[src/rtl/patdet_pkg.sv]
// rtl/patdet_pkg.sv - shared state enum, reset defaults and width helper for patdet_prog
package patdet_pkg;

    typedef enum logic [1:0] {
        DIS   = 2'd0,
        FILL  = 2'd1,
        ARMED = 2'd2
    } state_t;

    localparam int         PD_MAX_LEN     = 8;
    localparam logic [7:0] PD_DEF_PAT     = 8'b0001_0010;
    localparam int         PD_DEF_LEN     = 5;
    localparam bit         PD_DEF_OVERLAP = 1'b0;
    localparam int         PD_CNT_W       = 16;

    // Width able to hold every length 0..max_len inclusive.
    function automatic int len_w(input int max_len);
        return $clog2(max_len + 1);
    endfunction

endpackage

[src/rtl/patdet_hist.sv]
// rtl/patdet_hist.sv - serial history shift register with saturating fill counter
module patdet_hist #(
    parameter int MAX_LEN = 8,
    parameter int LW      = 4
) (
    input  logic               clk,
    input  logic               rst,
    input  logic               clr,
    input  logic               shift,
    input  logic               restart,
    input  logic               in,
    output logic [MAX_LEN-1:0] hist,
    output logic [LW-1:0]      fill
);

    always_ff @(posedge clk) begin
        if (!rst || clr) begin
            hist <= '0;
            fill <= '0;
        end else if (shift) begin
            hist <= {hist[MAX_LEN-2:0], in};
            // restart marks a non-overlapping match: the shifted bits no longer count
            if (restart)
                fill <= '0;
            else if (fill != LW'(MAX_LEN))
                fill <= fill + 1'b1;
        end
    end

endmodule

[src/rtl/patdet_prog.sv]
// rtl/patdet_prog.sv - runtime-programmable serial pattern detector (optional PATDET_MATCH_CNT_EN match counter)
module patdet_prog
    import patdet_pkg::*;
#(
    parameter int                 MAX_LEN     = PD_MAX_LEN,
    parameter logic [MAX_LEN-1:0] DEF_PAT     = MAX_LEN'(PD_DEF_PAT),
    parameter int                 DEF_LEN     = PD_DEF_LEN,
    parameter bit                 DEF_OVERLAP = PD_DEF_OVERLAP,
`ifdef PATDET_MATCH_CNT_EN
    parameter int                 CNT_W       = PD_CNT_W,
`endif
    localparam int                LW          = len_w(MAX_LEN)
) (
    input  logic               clk,
    input  logic               rst,
    input  logic               valid,
    input  logic               in,
    input  logic               cfg_load,
    input  logic [MAX_LEN-1:0] pat,
    input  logic [LW-1:0]      pat_len,
    input  logic               overlap,
    output logic               out,
    output logic               cfg_err
`ifdef PATDET_MATCH_CNT_EN
    ,
    output logic [CNT_W-1:0]   match_cnt
`endif
);

    logic [MAX_LEN-1:0] cur_pat;
    logic [LW-1:0]      cur_len;
    logic               cur_ovl;
    state_t             state;
    state_t             state_nxt;

    logic [MAX_LEN-1:0] hist;
    logic [LW-1:0]      fill;
    logic [MAX_LEN:0]   mask;
    logic [MAX_LEN:0]   window;
    logic [MAX_LEN:0]   ref_pat;
    logic [LW:0]        fill_p1;
    logic               len_ok;
    logic               shift;
    logic               match;
    logic               restart;

    patdet_hist #(
        .MAX_LEN (MAX_LEN),
        .LW      (LW)
    ) u_hist (
        .clk     (clk),
        .rst     (rst),
        .clr     (cfg_load),
        .shift   (shift),
        .restart (restart),
        .in      (in),
        .hist    (hist),
        .fill    (fill)
    );

    // Compare over MAX_LEN+1 bits so the incoming bit and the full history line up
    always_comb begin
        mask = '0;
        for (int i = 0; i <= MAX_LEN; i++)
            mask[i] = (i < int'(cur_len));
    end

    always_comb begin
        window  = {hist, in} & mask;
        ref_pat = {1'b0, cur_pat} & mask;
        fill_p1 = {1'b0, fill} + 1'b1;
        len_ok  = (pat_len != '0) && ({1'b0, pat_len} <= (LW+1)'(MAX_LEN));
        shift   = valid && !cfg_load && (state != DIS);
        match   = shift && (fill_p1 >= {1'b0, cur_len}) && (window == ref_pat);
        restart = match && !cur_ovl;
    end

    always_comb begin
        state_nxt = state;
        if (cfg_load) begin
            state_nxt = len_ok ? FILL : DIS;
        end else begin
            case (state)
                DIS:   state_nxt = DIS;
                FILL: begin
                    if (match)
                        state_nxt = cur_ovl ? ARMED : FILL;
                    else if (shift && ((fill_p1 + 1'b1) >= {1'b0, cur_len}))
                        state_nxt = ARMED;
                end
                ARMED: begin
                    if (match && !cur_ovl)
                        state_nxt = FILL;
                end
                default: state_nxt = FILL;
            endcase
        end
    end

    always_ff @(posedge clk) begin
        if (!rst) begin
            cur_pat <= DEF_PAT;
            cur_len <= LW'(DEF_LEN);
            cur_ovl <= DEF_OVERLAP;
            state   <= FILL;
            out     <= 1'b0;
            cfg_err <= 1'b0;
        end else begin
            state <= state_nxt;
            out   <= match;
            if (cfg_load) begin
                cfg_err <= !len_ok;
                // A rejected load keeps the previous config; DIS blocks it anyway
                if (len_ok) begin
                    cur_pat <= pat;
                    cur_len <= pat_len;
                    cur_ovl <= overlap;
                end
            end
        end
    end

`ifdef PATDET_MATCH_CNT_EN
    always_ff @(posedge clk) begin
        if (!rst || cfg_load)
            match_cnt <= '0;
        else if (match && (match_cnt != '1))
            match_cnt <= match_cnt + 1'b1;
    end
`endif

endmodule
[config.mk]
export PLATFORM = asap7
export DESIGN_NAME = patdet_prog
export DESIGN_NICKNAME = d
export VERILOG_FILES = /design/src/rtl/patdet_pkg.sv /design/src/rtl/patdet_hist.sv /design/src/rtl/patdet_prog.sv
export SDC_FILE = /design/constraint.sdc
export NUM_CORES = 1
export LEC_CHECK = 0
export ABC_CLOCK_PERIOD_IN_PS = 490
export BUFFER_PORTS_ARGS = -buffer_cell BUFx3_ASAP7_75t_R
export CORE_UTILIZATION = 63
export CORNER = TC
export DETAILED_ROUTE_END_ITERATION = 8
export PLACE_DENSITY = 0.85
export SLEW_MARGIN = 20
export SYNTH_ARGS = -nofsm -noshare
export SYNTH_HDL_FRONTEND = slang
export SYNTH_SLANG_ARGS = --single-unit
[constraint.sdc]
# times in ps, capacitances in fF
create_clock -name clk -period 490 [get_ports clk]
set_input_delay 49 -clock clk [delete_from_list [all_inputs] [get_ports clk]]
set_output_delay 49 -clock clk [all_outputs]
set_load 1 [all_outputs]
==> run_results.csv, run 1 <==
group,metric,value,unit
status,outcome,"finished clean",
synth,yosysSeqAreaShare,0.335,
synth,yosys-top-cells-area,"DFFHQNx1, OA211x2, NAND2x1",
timing,worst_pin_slew,145,ps
pwr,total_power,152,uW
floorplanning,initial_core_util,0.649,
place,io_buffers,19,
pwr,powerDensity,5550,nW/um^2
global_route,track_usage,0.0766,
pwr,ir_drop,1.65,mV
cells_and_area,nFillCells,195,
clock_tree,cts.root.buffer_cell,"BUFx2",
worst_setup_path,r2r_slack,174,ps
synth,synth_fp_nets,207,
cells_and_area,seq_area,8.46,sq um
floorplanning,dieArea,69.4,sq um
timing,maxSlewHeadroom,0.548,
worst_setup_path,start_kind,"register",
clock_tree,cts_tree,"done",
clock_tree,post-cts-setup-buffer-count,0,
worst_setup_path,arrival,351,ps
worst_setup_path,slowest_delay,96,ps
hold_path,hold_end,"cur_pat[1]$_SDFFE_PN1P_",
detailed_routing,routedWlPerCell,1.59,um
clock_tree,cts_resized,0,
detailed_routing,firstDrtPassIters,2,
global_route,grt-ovfl-total,0,
timing,skew,4.27,ps
timing,hold_viol,0,
clock_tree,insertion_delay,51,ps
floorplanning,die_w,8.33,um
cells_and_area,layout_commonest_cell,"DFFHQNx1",
cells_and_area,antenna_cells,0,
detailed_routing,via_per_inst,6.84,
timing,fin_crit_sh,0.644,
worst_setup_path,critPathMaxFanout,11,
timing,timing.fmax,3170,MHz
synth,synth-async-reset-ratio,0,
cells_and_area,multi_input_area,14.6,sq um
clock_tree,htreeDepth,2,
place,hpwl,303,um
floorplanning,ios,20,
timing,period_minus_slack,316,ps
worst_setup_path,rr_worst_depth,6,
cells_and_area,layout_common_cells,"DFFHQNx1, NAND2x1, OA211x2",
clock_tree,clock_path_buffers,2,
detailed_routing,vias,1702,
synth,yosysWarnings,1,
worst_setup_path,path_class,"reg2reg",
worst_setup_path,worstSetupEndpointType,"register",
worst_setup_path,cpMaxStageDelayCell,"DFFHQNx1",
synth,ys_ff_latch,29,
detailed_routing,ant_nets,0,
worst_setup_path,r2r-end,"u_hist.fill[3]$_SDFFE_PP0P_",
synth,synth_top_area_frac,0.335,
cells_and_area,syn_to_final_growth,8.90,%
clock_tree,clk_pin_slew,29,ps
synth,yosysUniqueCellTypes,33,
floorplanning,rows,23,
worst_setup_path,critical_path_required,525,ps
clock_tree,hold_buffers,0,
place,gp_congestion,0.513,
global_route,grt_pass1_vias,1535,
timing,maxSlewViolCount,0,
global_route,grt_pass1_wl,668,um
floorplanning,core_area,38.9,sq um
cells_and_area,fin_nets,220,
floorplanning,die_y,8.33,um
synth,ys.flop_type,"DFFHQNx1",
timing,rsz0062_at_grt,"false",
pwr,p_leak,23.0,nW
run,cap_viol_max_count,0,
synth,synth_area,25.2,sq um
hold_path,hold_path.class,"in2reg",
detailed_routing,route.detailed.drc,0,
clock_tree,numCtsBuffers,5,
synth,yosysTopAreaCell,"DFFHQNx1",
detailed_routing,first_iter_violations,39,
clock_tree,cts_num_sinks,29,
timing,setup_viol,0,
hold_path,hold_path_startpoint,"rst",
worst_setup_path,worstPathCellList,"OA211x2 -> OA22x2 -> AND3x1 -> OA211x2 -> AO32x1 -> AOI221x1",
global_route,grt_start_max_net_pins,27,
worst_setup_path,regToRegStartpoint,"cur_len[3]$_SDFFE_PN0P_",
cells_and_area,drive_above_1_share,0.414,
hold_path,holdPathStages,2,
worst_setup_path,crit_top_cell,"OA211x2",
synth,syn_avg_cell_area,0.134,sq um
detailed_routing,drt-total-wl,397,um
synth,syn_inst,189,
timing,fin_tns_setup,0,ps
## cell usage after synthesis, types with 2 or more instances
master	instances
AND2x2	5
AND3x1	5
AO21x1	12
AO31x2	4
AO32x1	4
AOI211x1	2
AOI21x1	3
BUFx2	7
BUFx3	2
BUFx6f	3
DFFHQNx1	29
INVx1	19
NAND2x1	25
NOR2x1	7
OA211x2	21
OA21x2	4
OR2x2	6
OR3x1	6
XNOR2x2	8
XOR2x2	4
## cells by family (layout without fill, tap and decap cells)
family	count (synthesis)	in the layout	synth area share
DFF	29	29	0.335
xor gates and xnor gates	13	13	0.0832
AOI/OAI and AO/OA	55	55	0.269
and+or+nand+nor	59	59	0.220
adders and majority gates	1	1	0.00520
buffers and inverters	32	46	0.0878
## power breakdown
group	leakage, nW	switching (mW)	internal [mW]
clock	0.622	0.0246	0.0168
combinational	16.0	0.0132	0.0176
sequential	6.44	0.00543	0.0747
total	23.0	0.0432	0.109
## registers in the layout (all words and copies together), names as in the netlist
signal and flops:
state 2, cur_ovl 1, u_hist.hist 8, cur_len 4, out 1, u_hist.fill 4, cfg_err 1, cur_pat 8
## area by class of cell
type,count,area share
clock buffer,7,0.0202
multi-input combinational,128,0.530
clock inverter,1,0.00265
sequential,29,0.308
tap,46,0.0488
timing repair buffer,19,0.0605
inverter,19,0.0302
## routing by layer
metal / share of wire / vias up / GRT usage / wire length, um
M1: - / 675 / - / -
M2: 0.38 / 895 / 0.171 / 152
M3: 0.47 / 115 / 0.143 / 185
M4: 0.12 / 17 / 0.0363 / 46
M5: 0.030 / 0 / 0.0254 / 12
M6: 0 / 0 / 0 / 0
M7: 0 / - / 0 / 0
## worst max-delay path by stage
stage / start / endpoint / slack [ps] / depth (start not counted)
2_1_floorplan: u_hist.fill[2]$_SDFFE_PP0P_ / u_hist.fill[3]$_SDFFE_PP0P_ / 226 / 7
3_3_place_gp: u_hist.fill[1]$_SDFFE_PP0P_ / u_hist.fill[1]$_SDFFE_PP0P_ / 187 / 6
3_5_place_dp: u_hist.fill[1]$_SDFFE_PP0P_ / u_hist.fill[2]$_SDFFE_PP0P_ / 181 / 6
4_1_cts: cur_len[3]$_SDFFE_PN0P_ / u_hist.fill[3]$_SDFFE_PP0P_ / 177 / 6
5_1_grt: u_hist.fill[1]$_SDFFE_PP0P_ / u_hist.fill[3]$_SDFFE_PP0P_ / 167 / 6
6_report: cur_len[3]$_SDFFE_PN0P_ / u_hist.fill[3]$_SDFFE_PP0P_ / 174 / 6
## critical path: cells and delay by family (launching register included)
family	cells	cell delay (ps)
AOI/OAI and AO/OA	5	189
and+or+nand+nor	1	15
DFF	1	96
## stage by stage
stage	util	hold slack (ps)	cells	area, sq um	setup WS, ps
finish	0.707	18.6	249	27.5	174
global route	0.707	16.7	249	27.5	167
CTS	0.707	17.5	249	27.5	177
detailed placement	0.690	68.9	241	26.9	181
global placement	0.690	69.0	241	26.9	187
floorplan	-	66.6	189	25.2	226
No activity file was read; power rests on OpenSTA's default activity.
==> inputs of run 2 (changes only) <==
--- a/config.mk
+++ b/config.mk
@@ -5,12 +5,13 @@
 export SDC_FILE = /design/constraint.sdc
 export NUM_CORES = 1
 export LEC_CHECK = 0
-export ABC_CLOCK_PERIOD_IN_PS = 490
+export ABC_AREA = 1
+export ABC_CLOCK_PERIOD_IN_PS = 310
 export BUFFER_PORTS_ARGS = -buffer_cell BUFx3_ASAP7_75t_R
-export CORE_UTILIZATION = 63
+export CORE_UTILIZATION = 59
 export CORNER = TC
 export DETAILED_ROUTE_END_ITERATION = 8
-export PLACE_DENSITY = 0.85
+export PLACE_DENSITY = 0.8
 export SLEW_MARGIN = 20
 export SYNTH_ARGS = -nofsm -noshare
 export SYNTH_HDL_FRONTEND = slang
==> constraint.sdc (replaced) <==
# times in ps, capacitances in fF
create_clock -name clk -period 310 [get_ports clk]
set_input_delay 31 -clock clk [delete_from_list [all_inputs] [get_ports clk]]
set_output_delay 31 -clock clk [all_outputs]
set_load 1 [all_outputs]
==> run 2 against run 1 <==
- setup slack got worse by 160 ps
- wire length increased by 12%
- non-clock buffer count increased by 10
- sequential power increased by 56%
- critical path type unchanged
- cell area increased by 15%
- register-to-register slack got worse by 160 ps
- synthesized cell count increased by 20%
- hold slack got worse by 16 ps
- count of clock-buffer cells in the layout decreased by 1
- power increased by 87%
- sequential share of layout area decreased by 4.0 points
- die area increased by 14%
==> run_results.csv, run 2 <==
group,metric,value,unit
timing,fin_tns_setup,0,ps
floorplanning,die_w,8.88,um
synth,ys_ff_latch,29,
timing,skew,4.75,ps
cells_and_area,antenna_cells,0,
global_route,track_usage,0.0753,
clock_tree,clk_pin_slew,34,ps
timing,timing.fmax,3350,MHz
synth,syn_inst,226,
floorplanning,die_y,8.88,um
timing,maxSlewHeadroom,0.759,
floorplanning,core_area,45.9,sq um
synth,yosysSeqAreaShare,0.303,
worst_setup_path,start_kind,"register",
pwr,total_power,286,uW
detailed_routing,vias,1826,
cells_and_area,drive_above_1_share,0.332,
synth,synth_fp_nets,244,
detailed_routing,route.detailed.drc,0,
synth,ys.flop_type,"DFFHQNx1",
synth,synth_top_area_frac,0.303,
clock_tree,cts.root.buffer_cell,"BUFx2",
detailed_routing,routedWlPerCell,1.47,um
synth,synth_area,27.9,sq um
synth,syn_avg_cell_area,0.123,sq um
cells_and_area,syn_to_final_growth,13.8,%
synth,synth_most_common_cell,"DFFHQNx1",
floorplanning,ios,20,
status,outcome,"finished clean",
timing,fin_crit_sh,0.963,
synth,yosysTopAreaCell,"DFFHQNx1",
clock_tree,cts_num_sinks,29,
floorplanning,dieArea,78.8,sq um
hold_path,hold_path.class,"in2reg",
timing,hold_ws,3.05,ps
floorplanning,initial_core_util,0.607,
worst_setup_path,arrival,337,ps
floorplanning,rows,25,
clock_tree,clock_path_buffers,2,
timing,hold_viol,0,
cells_and_area,post-route-util,0.691,
worst_setup_path,path_class,"reg2reg",
synth,synth_common_cells,"DFFHQNx1, NAND2x1, INVx1, NOR2x1, AO21x1",
worst_setup_path,critical_path_required,349,ps
place,dpl_cell_area,30.6,sq um
place,hpwl,363,um
pwr,p_leak,27.1,nW
synth,yosysUniqueCellTypes,32,
synth,yosysWarnings,1,
cells_and_area,final_cell_area,31.7,sq um
detailed_routing,drt-total-wl,445,um
global_route,grt_pass1_wl,739,um
global_route,grt-ovfl-total,0,
timing,period_minus_slack,299,ps
timing,setup_viol,0,
run,cap_viol_max_count,0,
clock_tree,insertion_delay,52,ps
detailed_routing,ant_nets,0,
cells_and_area,layout_commonest_cell,"BUFx3",
place,io_buffers,19,
place,gp_congestion,0.514,
timing,rsz0062_at_grt,"false",
clock_tree,cts_tree,"done",
clock_tree,numCtsBuffers,5,
worst_setup_path,worstSetupEndpointType,"register",
detailed_routing,first_iter_violations,32,
detailed_routing,firstDrtPassIters,3,
global_route,grt_start_max_net_pins,18,
timing,maxSlewViolCount,0,
timing,worst_pin_slew,77.2,ps
cells_and_area,top_regs,"cur_pat (8), u_hist.hist (8)",
pwr,ir_drop,2.23,mV
pwr,powerDensity,9000,nW/um^2
detailed_routing,via_per_inst,6.03,
worst_setup_path,critPathMaxFanout,6,
cells_and_area,layout_common_cells,"BUFx3, NAND2x1, INVx1, NOR2x1, DFFHQNx1",
synth,synth-async-reset-ratio,0,
cells_and_area,fin_nets,270,
global_route,grt_pass1_vias,1708,
clock_tree,htreeDepth,2,
synth,yosys-top-cells-area,"DFFHQNx1, NAND2x1, NOR2x1",
run 2: through the flow:
stage | instances | setup WS [ps]
2_1_floorplan | 226 | 24.7
3_3_place_gp | 294 | 12.3
3_5_place_dp | 294 | 8.09
4_1_cts | 302 | 4.59
5_1_grt | 303 | 2.49
6_report | 303 | 11.5
run 2: worst paths after layout:
check | from | to | slack [ps] | cells past startpoint
setup / recovery | cur_len[3]$_SDFFE_PN0P_ | u_hist.fill[1]$_SDFFE_PP0P_ | 11 | 10
hold / removal | rst | out$_SDFF_PN0_ | 3 | 2
setup reg to reg | cur_len[3]$_SDFFE_PN0P_ | u_hist.fill[1]$_SDFFE_PP0P_ | 11 | 10
hold reg to reg | u_hist.hist[2]$_SDFFE_PP0P_ | u_hist.hist[2]$_SDFFE_PP0P_ | 57 | 1
run 2: kinds of logic after synthesis:
group                    synth area share
adder cells (fa/ha/maj)           0.00470
XOR/XNOR                           0.0518
AO/OA/AOI/OAI                       0.282
flip-flops                          0.303
AND/OR/NAND/NOR                     0.262
buffers and inverters              0.0962
run 2: repair_timing:
action	4_1_cts	5_1_grt
resized for setup	0	3
setup buffers	0	0
endpoints found under the setup margin	0	2
endpoints found under the hold margin	0	1
hold buffers	0	1
run 2: report_power, final:
group | total [mW] | switching (mW) | leakage [nW] | internal [mW]
clock | 0.0965 | 0.0448 | 1.26 | 0.0517
combinational | 0.0646 | 0.0344 | 19.2 | 0.0302
sequential | 0.125 | 0.00681 | 6.61 | 0.118
run 2: area by class of cell:
class,count,area [sq um]
Clock buffer,6,0.802
Inverter,32,1.53
Fill cell,233,14.2
Tap cell,50,1.46
Clock inverter,2,0.175
Timing Repair Buffer,29,2.52
Multi-Input combinational cell,155,16.8
Sequential cell,29,8.50
run 2: routing by layer:
metal	routed length, um	part of all wire	global-route usage
M3	203	0.46	0.137
M2	184	0.41	0.176
M7	0	0	0
M4	50	0.11	0.0349
M5	7	0.016	0.0210
M6	0	0	0
run 2: critical path, cell delays in order (launching register included):
cell      delay, ps
DFFHQNx2         81
NAND2x2          30
NOR2x1           19
NOR2x1           14
NOR2x1           17
NAND3x1          20
NOR2x1           22
NAND3x2          34
AND2x4           25
NAND2x1           9
AOI21x1          13
==> inputs of run 3 (changes only) <==
--- a/config.mk
+++ b/config.mk
@@ -8,10 +8,10 @@
 export ABC_AREA = 1
 export ABC_CLOCK_PERIOD_IN_PS = 310
 export BUFFER_PORTS_ARGS = -buffer_cell BUFx3_ASAP7_75t_R
-export CORE_UTILIZATION = 59
+export CORE_UTILIZATION = 50
 export CORNER = TC
 export DETAILED_ROUTE_END_ITERATION = 8
-export PLACE_DENSITY = 0.8
+export PLACE_DENSITY = 0.7
 export SLEW_MARGIN = 20
 export SYNTH_ARGS = -nofsm -noshare
 export SYNTH_HDL_FRONTEND = slang
==> run 3 against run 2 <==
- sequential share of layout area is 1.1 points lower
- power is 22% higher
- highest routed layer unchanged
- via count is 2.8% higher
- critical path type unchanged
- largest power group is now clock
- clock skew hardly changed
==> run_results.csv, run 3 (synthesis results as in run 2) <==
group,metric,value,unit
status,outcome,"finished clean",
place,io_buffers,19,
worst_setup_path,arrival,336,ps
timing,rsz0062_at_grt,"false",
pwr,clockPowerShare,0.451,
floorplanning,die_w,9.47,um
clock_tree,clk_pin_slew,34,ps
cells_and_area,drive_above_1_share,0.347,
cells_and_area,fin_nets,276,
detailed_routing,routedWlPerCell,1.53,um
pwr,p_seq_frac,0.359,
global_route,grt_pass1_vias,1750,
clock_tree,cts.root.buffer_cell,"BUFx2",
pwr,ir_drop,4.27,mV
global_route,grt_pass1_wl,780,um
worst_setup_path,path_class,"reg2reg",
timing,fin_crit_sh,0.962,
cells_and_area,syn_to_final_growth,18.5,%
cells_and_area,top_regs,"cur_pat (8), u_hist.hist (8)",
pwr,swShare,0.249,
cells_and_area,antenna_cells,0,
place,hpwl,390,um
worst_setup_path,r2r_slack,12,ps
worst_setup_path,worstSetupEndpointType,"register",
hold_path,holdPathStages,2,
floorplanning,core_area,53.9,sq um
clock_tree,htreeDepth,2,
worst_setup_path,critical_path_required,348,ps
timing,maxSlewViolCount,0,
place,gp_congestion,0.514,
timing,timing.fmax,3350,MHz
timing,hold_viol,0,
floorplanning,initial_core_util,0.517,
run,cap_viol_max_count,0,
cells_and_area,nFillCells,288,
timing,worst_pin_slew,75.0,ps
pwr,combPwrFrac,0.190,
worst_setup_path,regToRegStartpoint,"cur_len[3]$_SDFFE_PN0P_",
cells_and_area,layout_common_cells,"BUFx3, NAND2x1, INVx1, NOR2x1, DFFHQNx1",
worst_setup_path,slowest_delay,82,ps
detailed_routing,firstDrtPassIters,2,
detailed_routing,vias,1878,
timing,hold_ws,3.66,ps
detailed_routing,route.detailed.drc,0,
pwr,p_leak,29.0,nW
clock_tree,cts_num_sinks,29,
detailed_routing,via_per_inst,6.00,
cells_and_area,post-route-util,0.613,
floorplanning,rows,27,
floorplanning,dieArea,89.6,sq um
pwr,powerDensity,10500,nW/um^2
timing,period_minus_slack,298,ps
hold_path,hold_path.class,"in2reg",
detailed_routing,ant_nets,0,
worst_setup_path,worstPathCellList,"NAND2x2 -> NOR2x1 -> NOR2x1 -> NOR2x1 -> NAND3x1 -> NOR2x1 -> NAND3x2 -> AND2x4 -> NAND2x1 -> AOI21x1",
clock_tree,numCtsBuffers,5,
clock_tree,clock_path_buffers,2,
cells_and_area,layout_commonest_cell,"BUFx3",
worst_setup_path,start_kind,"register",
worst_setup_path,r2r-end,"u_hist.fill[1]$_SDFFE_PP0P_",
worst_setup_path,critPathMaxFanout,6,
detailed_routing,drt-total-wl,478,um
floorplanning,die_y,9.47,um
pwr,p_int,261,uW
timing,skew,4.77,ps
hold_path,hold_end,"cur_pat[0]$_SDFFE_PN0P_",
worst_setup_path,crit_top_cell,"NOR2x1",
timing,fin_tns_setup,0,ps
hold_path,hold_path_startpoint,"pat[0]",
floorplanning,ios,20,
timing,setup_viol,0,
worst_setup_path,startpoint,"cur_len[3]$_SDFFE_PN0P_",
global_route,grt-ovfl-total,0,
timing,maxSlewHeadroom,0.766,
clock_tree,insertion_delay,52,ps
global_route,grt_start_max_net_pins,18,
pwr,power.switching,86.9,uW
detailed_routing,first_iter_violations,16,
worst_setup_path,rr_worst_depth,10,
global_route,track_usage,0.0702,
worst_setup_path,cpMaxStageDelayCell,"DFFHQNx2",
clock_tree,cts_tree,"done",
-- run 3: changes by cell type in the layout (fill, tap and decap cells not counted) --
cell,change
BUFx2,+3
BUFx24,+2
BUFx3,+3
INVx3,-1
INVx5,-1
-- run 3: what timing repair did --
| item | in CTS | in global routing |
|---|---|---|
| setup endpoints to repair | 0 | 2 |
| resized for setup | 0 | 3 |
| hold endpoints to repair | 0 | 4 |
| setup buffers | 0 | 1 |
| hold buffers | 0 | 4 |
-- run 3: metrics by stage --
| stage | worst slack (ps) | cells | power [mW] | area [sq um] |
|---|---|---|---|---|
| floorplan | 24.7 | 226 | 0.183 | 27.9 |
| global placement | 12.7 | 300 | 0.194 | 30.9 |
| detailed placement | 13.6 | 300 | 0.194 | 30.9 |
| CTS | 7.04 | 308 | 0.348 | 32.6 |
| global route | 0.608 | 313 | 0.355 | 33.0 |
| finish | 11.8 | 313 | 0.348 | 33.0 |
-- run 3: worst max-delay path by stage --
stage / end / cells after the start
floorplan: u_hist.fill[1]$_SDFFE_PP0P_ / 11
global placement: u_hist.fill[1]$_SDFFE_PP0P_ / 10
detailed placement: u_hist.fill[1]$_SDFFE_PP0P_ / 10
CTS: u_hist.fill[1]$_SDFFE_PP0P_ / 10
global route: u_hist.fill[1]$_SDFFE_PP0P_ / 10
finish: u_hist.fill[1]$_SDFFE_PP0P_ / 10
-- run 3: power by group through the flow --
stage                     logic, mW  clock network (mW)  registers (mW)
after floorplan              0.0569                   0           0.126
after global placement       0.0650                   0           0.129
after detailed placement     0.0651                   0           0.129
after CTS                    0.0654               0.158           0.125
after global routing         0.0694               0.161           0.125
final                        0.0662               0.157           0.125
-- run 3: critical path: cells and delay by family, from the launching register on --
family / cells / cell delay, ps
AO/OA/AOI/OAI: 1 / 13
flip-flops: 1 / 82
AND/OR/NAND/NOR: 9 / 186
-- run 3: final cells by class --
class | instances | area [sq um] | area share
Multi-Input combinational cell | 155 | 16.8 | 0.507
Sequential cell | 29 | 8.50 | 0.257
Timing Repair Buffer | 35 | 3.00 | 0.0909
Clock buffer | 8 | 1.68 | 0.0508
Tap cell | 54 | 1.57 | 0.0477
Inverter | 32 | 1.53 | 0.0463
-- run 3: metal layers --
metal | wire length (um) | global-route usage | vias up
M1 | - | - | 799
M2 | 207 | 0.160 | 984
M3 | 222 | 0.134 | 85
M4 | 40 | 0.0301 | 10
M5 | 8 | 0.0179 | 0
M6 | 0 | 0 | 0
M7 | 0 | 0 | -
